## src/rtl/rv_iommu_ds_wr_arb.sv

```systemverilog
// Write-path scheduler for the IOMMU data-structure AXI port.
// Arbitrates CQ/FQ/MSI-IG/MRIF writers onto one AW/W master, serialises
// bursts, rewrites AWID to the requester index and routes B back by ID.

package rv_iommu_ds_wr_arb_pkg;

  localparam int unsigned IdWidth   = 4;
  localparam int unsigned AddrWidth = 64;
  localparam int unsigned DataWidth = 64;
  localparam int unsigned StrbWidth = DataWidth / 8;

  typedef struct packed {
    logic [IdWidth-1:0]   id;
    logic [AddrWidth-1:0] addr;
    logic [7:0]           len;
    logic [2:0]           size;
    logic [1:0]           burst;
  } aw_chan_t;

  typedef struct packed {
    logic [DataWidth-1:0] data;
    logic [StrbWidth-1:0] strb;
    logic                 last;
  } w_chan_t;

  typedef struct packed {
    logic [IdWidth-1:0] id;
    logic [1:0]         resp;
  } b_chan_t;

endpackage

module rv_iommu_ds_wr_arb #(
  parameter int unsigned NumReq         = 4,
  parameter int unsigned IdWidth        = rv_iommu_ds_wr_arb_pkg::IdWidth,
  parameter int unsigned MaxOutstanding = 4,
  parameter type aw_chan_t = rv_iommu_ds_wr_arb_pkg::aw_chan_t,
  parameter type w_chan_t  = rv_iommu_ds_wr_arb_pkg::w_chan_t,
  parameter type b_chan_t  = rv_iommu_ds_wr_arb_pkg::b_chan_t
) (
  input  logic                  clk_i,
  input  logic                  rst_ni,
  input  aw_chan_t [NumReq-1:0] req_aw_i,
  input  logic     [NumReq-1:0] req_aw_valid_i,
  output logic     [NumReq-1:0] req_aw_ready_o,
  input  w_chan_t  [NumReq-1:0] req_w_i,
  input  logic     [NumReq-1:0] req_w_valid_i,
  output logic     [NumReq-1:0] req_w_ready_o,
  output b_chan_t               req_b_o,
  output logic     [NumReq-1:0] req_b_valid_o,
  input  logic     [NumReq-1:0] req_b_ready_i,
  output aw_chan_t              mst_aw_o,
  output logic                  mst_aw_valid_o,
  input  logic                  mst_aw_ready_i,
  output w_chan_t               mst_w_o,
  output logic                  mst_w_valid_o,
  input  logic                  mst_w_ready_i,
  input  b_chan_t               mst_b_i,
  input  logic                  mst_b_valid_i,
  output logic                  mst_b_ready_o,
  output logic                  busy_o,
  output logic                  unexp_b_o
);

  localparam int unsigned IdxW = (NumReq > 1) ? $clog2(NumReq) : 1;
  localparam int unsigned CntW = $clog2(MaxOutstanding + 1);

  typedef enum logic [1:0] {
    ST_IDLE = 2'd0,
    ST_AW   = 2'd1,
    ST_W    = 2'd2
  } state_e;

  state_e          state_q, state_d;
  logic [IdxW-1:0] rr_ptr_q;
  logic [IdxW-1:0] gnt_q;
  logic [IdxW-1:0] gnt_idx;
  logic            gnt_found;
  int unsigned     cand;
  aw_chan_t        aw_q;
  aw_chan_t        aw_sel;
  logic [CntW-1:0] cnt_q [NumReq];
  logic [NumReq-1:0] elig;
  logic [NumReq-1:0] cnt_inc;
  logic [NumReq-1:0] cnt_dec;
  logic            aw_grant;
  logic            w_last_hs;
  logic            b_id_ok;
  logic            b_hit;
  logic [IdxW-1:0] b_idx;
  logic            unexp_b_q;

  // A requester competes only while it has AW valid and headroom in its counter
  always_comb begin
    for (int unsigned i = 0; i < NumReq; i++) begin
      elig[i] = req_aw_valid_i[i] && (cnt_q[i] < CntW'(MaxOutstanding));
    end
  end

  // Round-robin search for the first eligible index starting at rr_ptr
  always_comb begin
    gnt_found = 1'b0;
    gnt_idx   = '0;
    cand      = 0;
    for (int unsigned k = 0; k < NumReq; k++) begin
      cand = (32'(rr_ptr_q) + k) % NumReq;
      if (!gnt_found && elig[IdxW'(cand)]) begin
        gnt_found = 1'b1;
        gnt_idx   = IdxW'(cand);
      end
    end
  end

  // No handshake may be offered while reset is held: nothing would latch it
  assign aw_grant  = (state_q == ST_IDLE) && gnt_found && rst_ni;
  assign w_last_hs = (state_q == ST_W) && req_w_valid_i[gnt_q] && mst_w_ready_i
                     && req_w_i[gnt_q].last;

  // Granted AW payload with its ID replaced by the requester index
  always_comb begin
    aw_sel    = req_aw_i[gnt_idx];
    aw_sel.id = IdWidth'(gnt_idx);
  end

  // State register
  always_ff @(posedge clk_i or negedge rst_ni) begin
    if (!rst_ni) state_q <= ST_IDLE;
    else         state_q <= state_d;
  end

  // Next-state logic: grant, forward AW, stream W until last beat
  always_comb begin
    state_d = state_q;
    case (state_q)
      ST_IDLE: if (aw_grant)       state_d = ST_AW;
      ST_AW:   if (mst_aw_ready_i) state_d = ST_W;
      ST_W:    if (w_last_hs)      state_d = ST_IDLE;
      default:                     state_d = ST_IDLE;
    endcase
  end

  // Handshake outputs decoded from the state; W is a pass-through of the owner
  always_comb begin
    req_aw_ready_o = '0;
    req_w_ready_o  = '0;
    mst_aw_valid_o = 1'b0;
    mst_w_valid_o  = 1'b0;
    case (state_q)
      ST_IDLE: if (aw_grant) req_aw_ready_o[gnt_idx] = 1'b1;
      ST_AW:   mst_aw_valid_o = 1'b1;
      ST_W: begin
        mst_w_valid_o        = req_w_valid_i[gnt_q];
        req_w_ready_o[gnt_q] = mst_w_ready_i;
      end
      default: ;
    endcase
  end

  assign mst_aw_o = aw_q;
  assign mst_w_o  = req_w_i[gnt_q];
  assign req_b_o  = mst_b_i;

  // Capture the granted burst and advance the round-robin pointer
  always_ff @(posedge clk_i or negedge rst_ni) begin
    if (!rst_ni) begin
      aw_q     <= '0;
      gnt_q    <= '0;
      rr_ptr_q <= '0;
    end else if (aw_grant) begin
      aw_q     <= aw_sel;
      gnt_q    <= gnt_idx;
      rr_ptr_q <= (gnt_idx == IdxW'(NumReq - 1)) ? '0 : gnt_idx + IdxW'(1);
    end
  end

  // B routing by ID; unknown IDs or idle requesters are swallowed
  always_comb begin
    req_b_valid_o = '0;
    mst_b_ready_o = 1'b1;
    cnt_dec       = '0;
    b_id_ok       = (32'(mst_b_i.id) < NumReq);
    b_idx         = IdxW'(mst_b_i.id);
    b_hit         = b_id_ok && (cnt_q[b_idx] != '0);
    if (b_hit) begin
      req_b_valid_o[b_idx] = mst_b_valid_i;
      mst_b_ready_o        = req_b_ready_i[b_idx];
      cnt_dec[b_idx]       = mst_b_valid_i && req_b_ready_i[b_idx];
    end
  end

  // Outstanding-write increment on AW handshake
  always_comb begin
    cnt_inc = '0;
    if ((state_q == ST_AW) && mst_aw_ready_i) cnt_inc[gnt_q] = 1'b1;
  end

  // Per-requester outstanding counters; simultaneous inc and dec cancel
  always_ff @(posedge clk_i or negedge rst_ni) begin
    if (!rst_ni) begin
      for (int unsigned i = 0; i < NumReq; i++) cnt_q[i] <= '0;
    end else begin
      for (int unsigned i = 0; i < NumReq; i++) begin
        if (cnt_inc[i] && !cnt_dec[i])      cnt_q[i] <= cnt_q[i] + CntW'(1);
        else if (!cnt_inc[i] && cnt_dec[i]) cnt_q[i] <= cnt_q[i] - CntW'(1);
      end
    end
  end

  // Registered one-cycle flag for every dropped B beat
  always_ff @(posedge clk_i or negedge rst_ni) begin
    if (!rst_ni) unexp_b_q <= 1'b0;
    else         unexp_b_q <= mst_b_valid_i && !b_hit;
  end

  assign unexp_b_o = unexp_b_q;

  // Busy while a burst is in flight or any write awaits its response
  always_comb begin
    busy_o = (state_q != ST_IDLE);
    for (int unsigned i = 0; i < NumReq; i++) begin
      if (cnt_q[i] != '0) busy_o = 1'b1;
    end
  end

endmodule

```

## config.mk

```make
export PLATFORM = asap7
export DESIGN_NAME = rv_iommu_ds_wr_arb
export DESIGN_NICKNAME = d
export VERILOG_FILES = /design/src/rtl/rv_iommu_ds_wr_arb.sv
export SDC_FILE = /design/constraint.sdc
export NUM_CORES = 1
export LEC_CHECK = 0
export ABC_CLOCK_PERIOD_IN_PS = 337
export BUFFER_PORTS_ARGS = -buffer_cell BUFx3_ASAP7_75t_R
export CAP_MARGIN = 20
export CORE_AREA = 0.5 0.5 27.9 28.1
export CORNER = TC
export DETAILED_ROUTE_END_ITERATION = 10
export DIE_AREA = 0 0 28.4 28.6
export SYNTH_ARGS = -nofsm -noshare
export SYNTH_HDL_FRONTEND = slang
export SYNTH_SLANG_ARGS = --single-unit
```

## constraint.sdc

```tcl
# times in ps, capacitances in fF
create_clock -name clk_i -period 337 [get_ports clk_i]
set_input_delay 16.85 -clock clk_i [delete_from_list [all_inputs] [get_ports clk_i]]
set_output_delay 16.85 -clock clk_i [all_outputs]
set_load 2 [all_outputs]
```

==> impl_metrics.py, run 1 <==
metrics = {
    "sta": {
        "setup_slack_ps": -31.8,
        "hold_viol_final": 0,
        "fmax_ghz": 2.71,
        "setup_viol": 133,
        "whs_ps": 4.78,
        "post-route-period-util_pct": 109,
        "tightest_slew_ps": 226,
        "slew_headroom_pct": 29.3,
        "drv_slew": 0,
        "period_minus_slack_ps": 369,
        "fin_skew_ps": 6.67,
        "rsz0062_at_grt": "yes",
    },
    "finish": {
        "final_net_count": 3025,
        "utilization_pct": 35.9,
        "final_cell_area_sq_um": 270,
        "drive_gt1_share_pct": 71.2,
        "stdcell_count": 2645,
        "syn_to_final_growth_pct": 85.7,
        "antennaDiodeCount": 0,
    },
    "critical_path": {
        "crit_arrival_ps": 352,
        "critical_path.endpoint": "mst_w_o[61]",
        "crit_start": "gnt_q[0]$_DFFE_PN0P_",
        "worstPathMaxFanout": 72,
        "crit_type": "reg -> out",
        "reg2reg_depth": 10,
        "ff2ff_setup_slack_ps": -20,
        "reg2reg_to": "cnt_q[8]$_DFFE_PN0P_",
        "reg2reg_from": "cnt_q[2]$_DFFE_PN0P_",
        "cp.required_ps": 320,
        "cp-start-kind": "flip-flop",
        "end_kind": "primary output",
    },
    "power": {
        "pwr-share-seq_pct": 11.5,
        "leakage_nw": 274,
        "p_switching_mw": 2.00,
        "internal_power_mw": 3.28,
        "powerDensity_nw_per_um2": 19500,
        "clkPwrFrac_pct": 5.1,
        "swShare_pct": 37.9,
        "pwr-share-comb_pct": 83.4,
        "vdd_drop_max_uv": 7500,
    },
    "place": {
        "placed_cells": 2349,
        "port_buffers": 793,
        "dpl_cell_area_sq_um": 222,
        "gp_congestion": 0.628,
        "place_ws_ps": -11.5,
        "dp_hpwl_um": 5740,
    },
    "logic_synthesis": {
        "synth-main-ff-cell": "DFFASRHQNx1",
        "ys_ff_latch": 96,
        "ys_seq_area_share_pct": 25.0,
        "synth_warnings": 1,
        "syn_area_per_cell_sq_um": 0.114,
        "async_flop_share_pct": 100,
        "mappedNetlistArea_sq_um": 146,
        "yosysUniqueCellTypes": 41,
        "synth_cells": 1274,
    },
    "clock_tree": {
        "cts_tree": "done",
        "clockRootBuffer": "BUFx8",
        "clk_path_buf_depth": 2,
        "numCtsBuffers": 9,
        "clock_latency_ps": 64,
        "cts_sinks": 96,
        "h-tree-depth": 3,
        "clk_pin_slew_ps": 25,
    },
    "outcome": {
        "violations": "setup timing",
        "status": "complete, but fails checks",
    },
    "die": {
        "dieWidth_um": 28.4,
        "start_util_pct": 19.3,
        "io_pins": 816,
        "die_area_sq_um": 812,
        "core_sq_um": 753,
        "die_h_um": 28.6,
        "rows": 102,
    },
    "route": {
        "antenna_left": 0,
        "num_vias": 18400,
        "drt-pass1-iter-count": 4,
        "drt-total-wl_um": 8310,
        "drc": 0,
        "detail_route.iter0.violations": 259,
        "post_drt_wl_per_cell_um": 3.14,
        "viasPerCell": 6.96,
    },
    "global_routing": {
        "grt_pass1_vias": 17100,
        "grt_remaining_overflow": 0,
        "grt_max_degree": 81,
        "grt_usage_pct": 11.2,
        "grt_pass1_wl_um": 10800,
    },
    "hold_path": {
        "hold_class": "in -> reg",
    },
    "job": {
        "maxCapViolCount": 0,
    },
}
## placed cells by master (no fill, tap or decap), drive strengths merged
| cell | synthesis | layout |
|---|---|---|
| NOR3 | 1 | 1 |
| AO21 | 307 | 307 |
| AOI21 | 1 | 1 |
| AO221 | 3 | 3 |
| NAND3 | 1 | 1 |
| OAI21 | 2 | 2 |
| INV | 105 | 108 |
| TIELO | 1 | 2 |
| CKINVDC | 0 | 4 |
| AO22 | 1 | 1 |
| OR5 | 1 | 1 |
| AND2 | 306 | 306 |
| XOR2 | 1 | 1 |
| AND3 | 26 | 26 |
| OR4 | 1 | 1 |
| FA | 2 | 2 |
| BUF | 120 | 1132 |
| NAND2 | 16 | 16 |
| DFFASRHQN | 96 | 96 |
| AND4 | 12 | 12 |
| OR2 | 74 | 74 |
| XNOR2 | 13 | 13 |
| OA211 | 6 | 6 |
| TIEHI | 1 | 96 |
| AO32 | 1 | 1 |
| OR3 | 15 | 15 |
| AO222 | 75 | 75 |
| AOI211 | 2 | 2 |
| OA21 | 77 | 77 |
| NOR2 | 7 | 7 |
## how the worst min path moves through the flow
stage	slack, ps	from	cells past startpoint	end
3_5_place_dp	34	mst_b_i[0]	0	req_b_o[0]
2_1_floorplan	-4	rst_ni	0	cnt_q[0]$_DFFE_PN0P_
6_report	5	req_aw_i[28]	4	mst_aw_o[28]$_DFFE_PN0P_
4_1_cts	0.1	req_aw_i[173]	3	mst_aw_o[11]$_DFFE_PN0P_
3_3_place_gp	34	mst_b_i[0]	0	req_b_o[0]
5_1_grt	1	req_aw_i[28]	4	mst_aw_o[28]$_DFFE_PN0P_
## cell type report
type	count	area, sq um
Sequential cell	96	36.4
Fill cell	3435	482
Clock buffer	9	1.57
Tie cell	98	4.29
Multi-Input combinational cell	951	100
Inverter	105	4.71
Tap cell	256	7.46
Timing Repair Buffer	1123	114
Clock inverter	7	1.71
## routing by layer
layer	track usage, %	up-vias	routed length, um
M7	0	-	0
M6	0.0237	0	1
M5	4.74	10	569
M4	6.01	477	1220
M3	23.1	1894	4020
M2	21.0	9539	2500
M1	-	6502	-
## repair_timing
action	4_1_cts	5_1_grt
gates resized for setup	96	267
endpoints found under the setup margin	120	163
setup buffers	38	37
cloned	24	30
endpoints found under the hold margin	83	2
hold buffers	154	2
pin swaps	31	91
## power groups by stage
stage	sequential (mW)	clock, mW	combinational, mW
CTS	0.608	0.277	3.69
global placement	0.621	0	3.15
global route	0.615	0.286	4.53
finish	0.608	0.269	4.41
detailed placement	0.623	0	3.16
floorplan	0.622	0	2.28
## through the flow
step | setup TNS (ps) | power (mW)
after floorplan | -1.64 | 2.90
after global placement | -88.3 | 3.77
after detailed placement | -123 | 3.78
after CTS | -253 | 4.58
after global routing | -3169 | 5.43
final | -1414 | 5.28
## worst max-delay path, stage by stage (launching register included)
cell and delay (ps):
DFFASRHQNx1 68, BUFx6f 26, BUFx6f 25, OR2x2 56, OA21x2 20, BUFx3 22
## cells in the mapped netlist, types with 3 or more instances
master	instances	area share (%)
XNOR2x2	12	1.3
NOR2x1	6	0.36
NAND2x1	15	0.90
AND3x1	26	1.6
INVx1	103	3.1
DFFASRHQNx1	96	25
BUFx6f	14	1.4
BUFx3	5	0.30
AND2x2	304	18
BUFx2	94	4.7
BUFx12f	5	0.90
OR2x2	74	4.4
OA21x2	77	5.4
AO21x1	307	18
AO222x2	75	9.0
AO221x1	3	0.30
OA211x2	6	0.48
OR3x1	14	0.84
AND4x1	11	0.77
## kinds of logic after synthesis
kind of cell / share of synthesized area [%]
buffers and inverters: 10.7
adder cells (fa/ha/maj): 0.280
AND/OR/NAND/NOR: 28.2
other: 0.0601
AO/OA/AOI/OAI: 34.3
XOR/XNOR: 1.55
flip-flops: 25.0
## sequential cells by signal, summed over array words and instances, names as in the netlist
register,flops
cnt_q,12
mst_aw_o,77
state_q,2
unexp_b_o,1
gnt_q,2
rr_ptr_q,2
Power figures use the tool's default switching activity.
==> run 2: changes to the inputs <==
--- a/config.mk
+++ b/config.mk
@@ -12,6 +12,7 @@
 export CORNER = TC
 export DETAILED_ROUTE_END_ITERATION = 10
 export DIE_AREA = 0 0 28.4 28.6
+export PLACE_DENSITY = 0.43
 export SYNTH_ARGS = -nofsm -noshare
 export SYNTH_HDL_FRONTEND = slang
 export SYNTH_SLANG_ARGS = --single-unit
==> run 2 against run 1 <==
First-iteration DRC count grew 4.6%. Utilization shrank 1.7 points. The run still ends with setup timing unresolved. Critical path depth grew 5. Combinational power shrank 9.5%. Largest cell class unchanged. Sequential cell count is the same. Cell count shrank 2.1%.
==> impl_metrics.py, run 2 (synthesis results as in run 1) <==
metrics = {
    "finish": {
        "drive_gt1_share_pct": 70.5,
        "stdcell_count": 2589,
        "fillers": 3813,
        "mostFrequentLayoutCells": "BUFx3 (781), AO21x1 (307), AND2x2 (222)",
        "final_net_count": 2969,
        "antennaDiodeCount": 0,
        "syn_to_final_growth_pct": 77.0,
        "largest_reg_flops": 77,
        "layout_commonest_cell": "BUFx3",
    },
    "route": {
        "drc": 0,
        "viasPerCell": 6.82,
        "num_vias": 17700,
        "detail_route.iter0.violations": 271,
        "post_drt_wl_per_cell_um": 3.15,
        "drt-total-wl_um": 8160,
        "antenna_left": 0,
        "drt-pass1-iter-count": 4,
    },
    "place": {
        "port_buffers": 793,
        "gp_congestion": 0.627,
        "placed_cells": 2350,
        "dp_hpwl_um": 6070,
    },
    "outcome": {
        "status": "complete, but fails checks",
        "violations": "setup timing",
    },
    "clock_tree": {
        "cts_tree": "done",
        "clk_path_buf_depth": 2,
        "clk_pin_slew_ps": 21,
        "cts_sinks": 96,
        "clockRootBuffer": "BUFx8",
        "numCtsBuffers": 9,
        "clock_latency_ps": 61,
        "h-tree-depth": 3,
    },
    "sta": {
        "drv_slew": 0,
        "slew_headroom_pct": 44.7,
        "setup_viol": 44,
        "setup_slack_ps": -13.4,
        "fin_setup_tns_ps": -100,
        "fin_skew_ps": 3.69,
        "rsz0062_at_grt": "yes",
        "hold_viol_final": 0,
        "tightest_slew_ps": 177,
        "whs_ps": 3.69,
        "fmax_ghz": 2.85,
        "post-route-period-util_pct": 104,
        "period_minus_slack_ps": 350,
    },
    "global_routing": {
        "grt_remaining_overflow": 0,
        "grt_pass1_vias": 16500,
        "grt_usage_pct": 11.3,
        "grt_pass1_wl_um": 10800,
        "grt_max_degree": 81,
    },
    "critical_path": {
        "cp-start-kind": "flip-flop",
        "crit_arrival_ps": 409,
        "cp.required_ps": 395,
        "worstPathMaxFanout": 3,
        "end_kind": "flip-flop",
        "crit_type": "reg -> reg",
    },
    "job": {
        "maxCapViolCount": 0,
    },
    "die": {
        "io_pins": 816,
        "rows": 102,
        "die_area_sq_um": 812,
        "start_util_pct": 19.3,
        "dieWidth_um": 28.4,
        "core_sq_um": 753,
        "die_h_um": 28.6,
    },
    "power": {
        "vdd_drop_max_uv": 6040,
        "leakage_nw": 251,
        "powerDensity_nw_per_um2": 18800,
    },
    "hold_path": {
        "hold_class": "in -> async",
    },
}
## run 2: cell types whose count changed in the layout (fill, tap and decap cells not counted), moves of 2 or more
cell	change
BUFx24	-2
AND2x4	-30
BUFx8	+2
BUFx16f	-5
BUFx3	-23
BUFx12f	-16
INVx4	+2
BUFx6f	-10
AO21x2	-2
AND2x2	+31
AO21x1	+2
## run 2: area by class of cell
cell class / count / area [sq um] / area share (%)
Clock inverter: 6 / 0.816 / 0.317
Sequential cell: 96 / 36.4 / 14.1
Tap cell: 256 / 7.46 / 2.90
Tie cell: 98 / 4.29 / 1.66
Clock buffer: 10 / 1.75 / 0.679
Timing Repair Buffer: 1067 / 104 / 40.3
Inverter: 105 / 4.71 / 1.83
Multi-Input combinational cell: 951 / 98.5 / 38.2
## run 2: final timing paths
path                            slack, ps                       end                     start  cells past startpoint
worst max-delay path                  -13      cnt_q[8]$_DFFE_PN0P_      cnt_q[2]$_DFFE_PN0P_                     10
worst min-delay path                    4  mst_aw_o[32]$_DFFE_PN0P_                    rst_ni                      3
worst max register to register        -13      cnt_q[8]$_DFFE_PN0P_      cnt_q[2]$_DFFE_PN0P_                     10
worst min register to register         78  mst_aw_o[40]$_DFFE_PN0P_  mst_aw_o[40]$_DFFE_PN0P_                      2
max in group asynchronous             211  mst_aw_o[28]$_DFFE_PN0P_                    rst_ni                      4
min in group clk_i                      5  mst_aw_o[19]$_DFFE_PN0P_             req_aw_i[181]                      3
## run 2: what timing repair did
action | 4_1_cts | 5_1_grt
gates cloned | 15 | 15
endpoints found under the setup margin | 135 | 158
setup buffers | 24 | 17
resized for setup | 68 | 205
pin swaps | 33 | 83
hold buffers | 156 | 0
endpoints found under the hold margin | 111 | 0
## run 2: layer usage
metal / wire length (um) / track usage, % / vias to the layer above
M2: 2710 / 22.4 / 9174
M5: 667 / 5.77 / 6
M7: 0 / 0 / -
M3: 3520 / 21.0 / 1580
M4: 1260 / 6.98 / 509
M1: - / - / 6391
M6: 1 / 0.00789 / 0
## run 2: power by group
| part | switching [mW] | internal, mW | total (mW) |
|---|---|---|---|
| Clock | 0.146 | 0.112 | 0.258 |
| Combinational | 1.66 | 2.33 | 3.99 |
| Sequential | 0.0564 | 0.547 | 0.604 |
| Total | 1.87 | 2.99 | 4.85 |
## run 2: critical path, stage by stage (launching register included)
cell and delay, ps:
DFFASRHQNx1 69, BUFx3 25, AND3x1 30, OR3x1 18, AND4x2 38, NOR2x1 17, AO21x1 32, FAx1 32
AND3x1 32, AO21x1 20, XNOR2x2 34
## run 2: metrics by stage
step           util [%]  power (mW)  worst slack [ps]  area, sq um
3_3_place_gp       29.5        3.77             -3.92          222
4_1_cts            32.3        4.36             -14.3          243
2_1_floorplan         -        2.90             -1.64          150
6_report           34.2        4.85             -13.4          258
5_1_grt            34.2        5.02             -22.1          258
3_5_place_dp       29.5        3.78             -5.97          222
==> run 3: changes to the inputs <==
--- a/config.mk
+++ b/config.mk
@@ -13,6 +13,7 @@
 export DETAILED_ROUTE_END_ITERATION = 10
 export DIE_AREA = 0 0 28.4 28.6
 export PLACE_DENSITY = 0.43
+export RECOVER_POWER = 50
 export SYNTH_ARGS = -nofsm -noshare
 export SYNTH_HDL_FRONTEND = slang
 export SYNTH_SLANG_ARGS = --single-unit
==> run 3 against run 2 <==
The run ends with slew limit, setup timing unresolved. Die area did not move. Combinational power barely moved. Worst setup slack barely moved. Utilization barely moved. Cell count did not move. Power barely moved. Largest cell class unchanged.
==> impl_metrics.py, run 3 (synthesis results as in run 1) <==
metrics = {
    "power": {
        "p_switching_mw": 1.86,
        "powerDensity_nw_per_um2": 18800,
        "internal_power_mw": 2.99,
        "pwr-share-seq_pct": 12.5,
        "leakage_nw": 251,
        "finalPower_mw": 4.85,
        "pwr-share-comb_pct": 82.2,
        "swShare_pct": 38.4,
        "vdd_drop_max_uv": 6040,
        "clkPwrFrac_pct": 5.3,
    },
    "job": {
        "maxCapViolCount": 0,
    },
    "sta": {
        "setup_slack_ps": -13.5,
        "slew_headroom_pct": -11.8,
        "tightest_slew_ps": 358,
        "setup_viol": 41,
        "post-route-period-util_pct": 104,
        "hold_viol_final": 0,
        "rsz0062_at_grt": "yes",
        "fmax_ghz": 2.85,
        "drv_slew": 66,
        "period_minus_slack_ps": 350,
        "whs_ps": 5.21,
        "fin_skew_ps": 3.63,
    },
    "global_routing": {
        "grt_pass1_vias": 16500,
        "grt_usage_pct": 11.3,
        "grt_pass1_wl_um": 10800,
        "grt_remaining_overflow": 0,
        "grt_max_degree": 81,
    },
    "outcome": {
        "status": "complete, but fails checks",
        "violations": "slew limit, setup timing",
    },
    "finish": {
        "antennaDiodeCount": 0,
        "regArea_sq_um": 36.4,
        "syn_to_final_growth_pct": 76.9,
        "fillers": 3816,
        "layout_commonest_cell": "BUFx3",
        "final_net_count": 2969,
        "largest_reg_flops": 77,
        "utilization_pct": 34.2,
        "multiInputGateArea_sq_um": 98.5,
        "drive_gt1_share_pct": 70.5,
        "final_cell_area_sq_um": 258,
        "mostFrequentLayoutCells": "BUFx3 (775), AO21x1 (307), AND2x2 (222)",
    },
    "critical_path": {
        "reg2reg_from": "cnt_q[2]$_DFFE_PN0P_",
        "crit_start": "cnt_q[2]$_DFFE_PN0P_",
        "crit_arrival_ps": 409,
        "cp-start-kind": "flip-flop",
        "crit_slowest_cell": "DFFASRHQNx1",
        "reg2reg_to": "cnt_q[8]$_DFFE_PN0P_",
        "critical_path.max_stage_delay_ps": 69,
        "cp.required_ps": 395,
        "reg2reg_depth": 10,
        "crit_type": "reg -> reg",
        "crit_path_cell_trace": "BUFx3 > AND3x1 > OR3x1 > AND4x2 > NOR2x1 > AO21x1 > FAx1 > AND3x1 > AO21x1 > XNOR2x2",
        "critical_path.endpoint": "cnt_q[8]$_DFFE_PN0P_",
        "ff2ff_setup_slack_ps": -13,
        "worstPathMaxFanout": 3,
        "end_kind": "flip-flop",
    },
    "place": {
        "dp_hpwl_um": 6070,
        "port_buffers": 793,
        "place_ws_ps": -5.97,
        "dpl_cell_area_sq_um": 222,
        "gp_congestion": 0.627,
    },
    "clock_tree": {
        "numCtsBuffers": 9,
        "clk_path_buf_depth": 2,
        "h-tree-depth": 3,
        "clock_latency_ps": 61,
        "clockRootBuffer": "BUFx8",
        "cts_sinks": 96,
        "clk_pin_slew_ps": 21,
        "cts_tree": "done",
    },
    "route": {
        "detail_route.iter0.violations": 272,
        "wl_m2_um": 2710,
        "drc": 0,
        "drt-pass1-iter-count": 4,
        "post_drt_wl_per_cell_um": 3.15,
        "drt-total-wl_um": 8160,
        "num_vias": 17700,
        "dr_wl_m4_um": 1260,
        "wl_m3_um": 3520,
        "antenna_left": 0,
        "viasPerCell": 6.82,
    },
    "die": {
        "die_area_sq_um": 812,
        "start_util_pct": 19.3,
        "die_h_um": 28.6,
        "dieWidth_um": 28.4,
        "core_sq_um": 753,
        "io_pins": 816,
        "rows": 102,
    },
    "hold_path": {
        "hold_class": "in -> reg",
        "min_path_cells": 3,
    },
}
==> run 3: changes by cell type in the layout (fill, tap and decap cells not counted) <==
cell / change
BUFx3: -6
BUFx6f: -1
BUFx2: +7
==> run 3: critical path, delay by kind of cell, from the launching register on <==
kind	cells	cell delay [ps]
and+or+nand+nor	5	135
DFF	1	69
AOI/OAI and AO/OA	2	51
xor gates and xnor gates	1	34
adders and majority gates	1	32
buffers and inverters	1	25
==> run 3: power groups by stage <==
stage / combinational [mW] / sequential [mW] / clock (mW)
3_5_place_dp: 3.16 / 0.617 / 0
2_1_floorplan: 2.28 / 0.622 / 0
5_1_grt: 4.13 / 0.612 / 0.275
3_3_place_gp: 3.16 / 0.617 / 0
6_report: 3.99 / 0.604 / 0.258
4_1_cts: 3.49 / 0.604 / 0.265
==> run 3: worst min path at each step <==
stage / startpoint / end / slack, ps
after global placement: mst_b_i[0] / req_b_o[0] / 34
after global routing: req_aw_i[62] / mst_aw_o[62]$_DFFE_PN0P_ / 1
after detailed placement: mst_b_i[0] / req_b_o[0] / 34
final: req_aw_i[181] / mst_aw_o[19]$_DFFE_PN0P_ / 5
after CTS: req_aw_i[181] / mst_aw_o[19]$_DFFE_PN0P_ / 0.2
after floorplan: rst_ni / cnt_q[0]$_DFFE_PN0P_ / -4
==> run 3: area by class of cell <==
type                       count  area share [%]
tie                           98            1.66
timing repair buffer        1067            40.2
clock inverter                 6           0.317
clock buffer                  10           0.679
tap                          256            2.90
multi-input combinational    951            38.2
inverter                     105            1.83
sequential                    96            14.1
==> run 3: per-layer routing <==
layer | share of wire (%) | global-route usage [%] | vias up
M1 | - | - | 6391
M2 | 33 | 22.4 | 9178
M3 | 43 | 21.0 | 1583
M4 | 15 | 6.98 | 509
M5 | 8.2 | 5.77 | 6
M6 | 0.012 | 0.00789 | 0
M7 | 0 | 0 | -
==> run 3: through the flow <==
stage                     TNS (ps)  std cells
after floorplan              -1.64       1370
after global placement       -7.78       2350
after detailed placement     -93.8       2350
after CTS                     -129       2561
after global routing         -1252       2589
final                        -99.6       2589
==> run 3: what timing repair did <==
action                                  in CTS  in global routing
hold endpoints to repair                   111                  0
endpoints found under the setup margin     135                158
pin swaps                                   33                 83
cloned                                      15                 15
setup buffers                               24                 17
resized for setup                           68                205
hold buffers                               156                  0
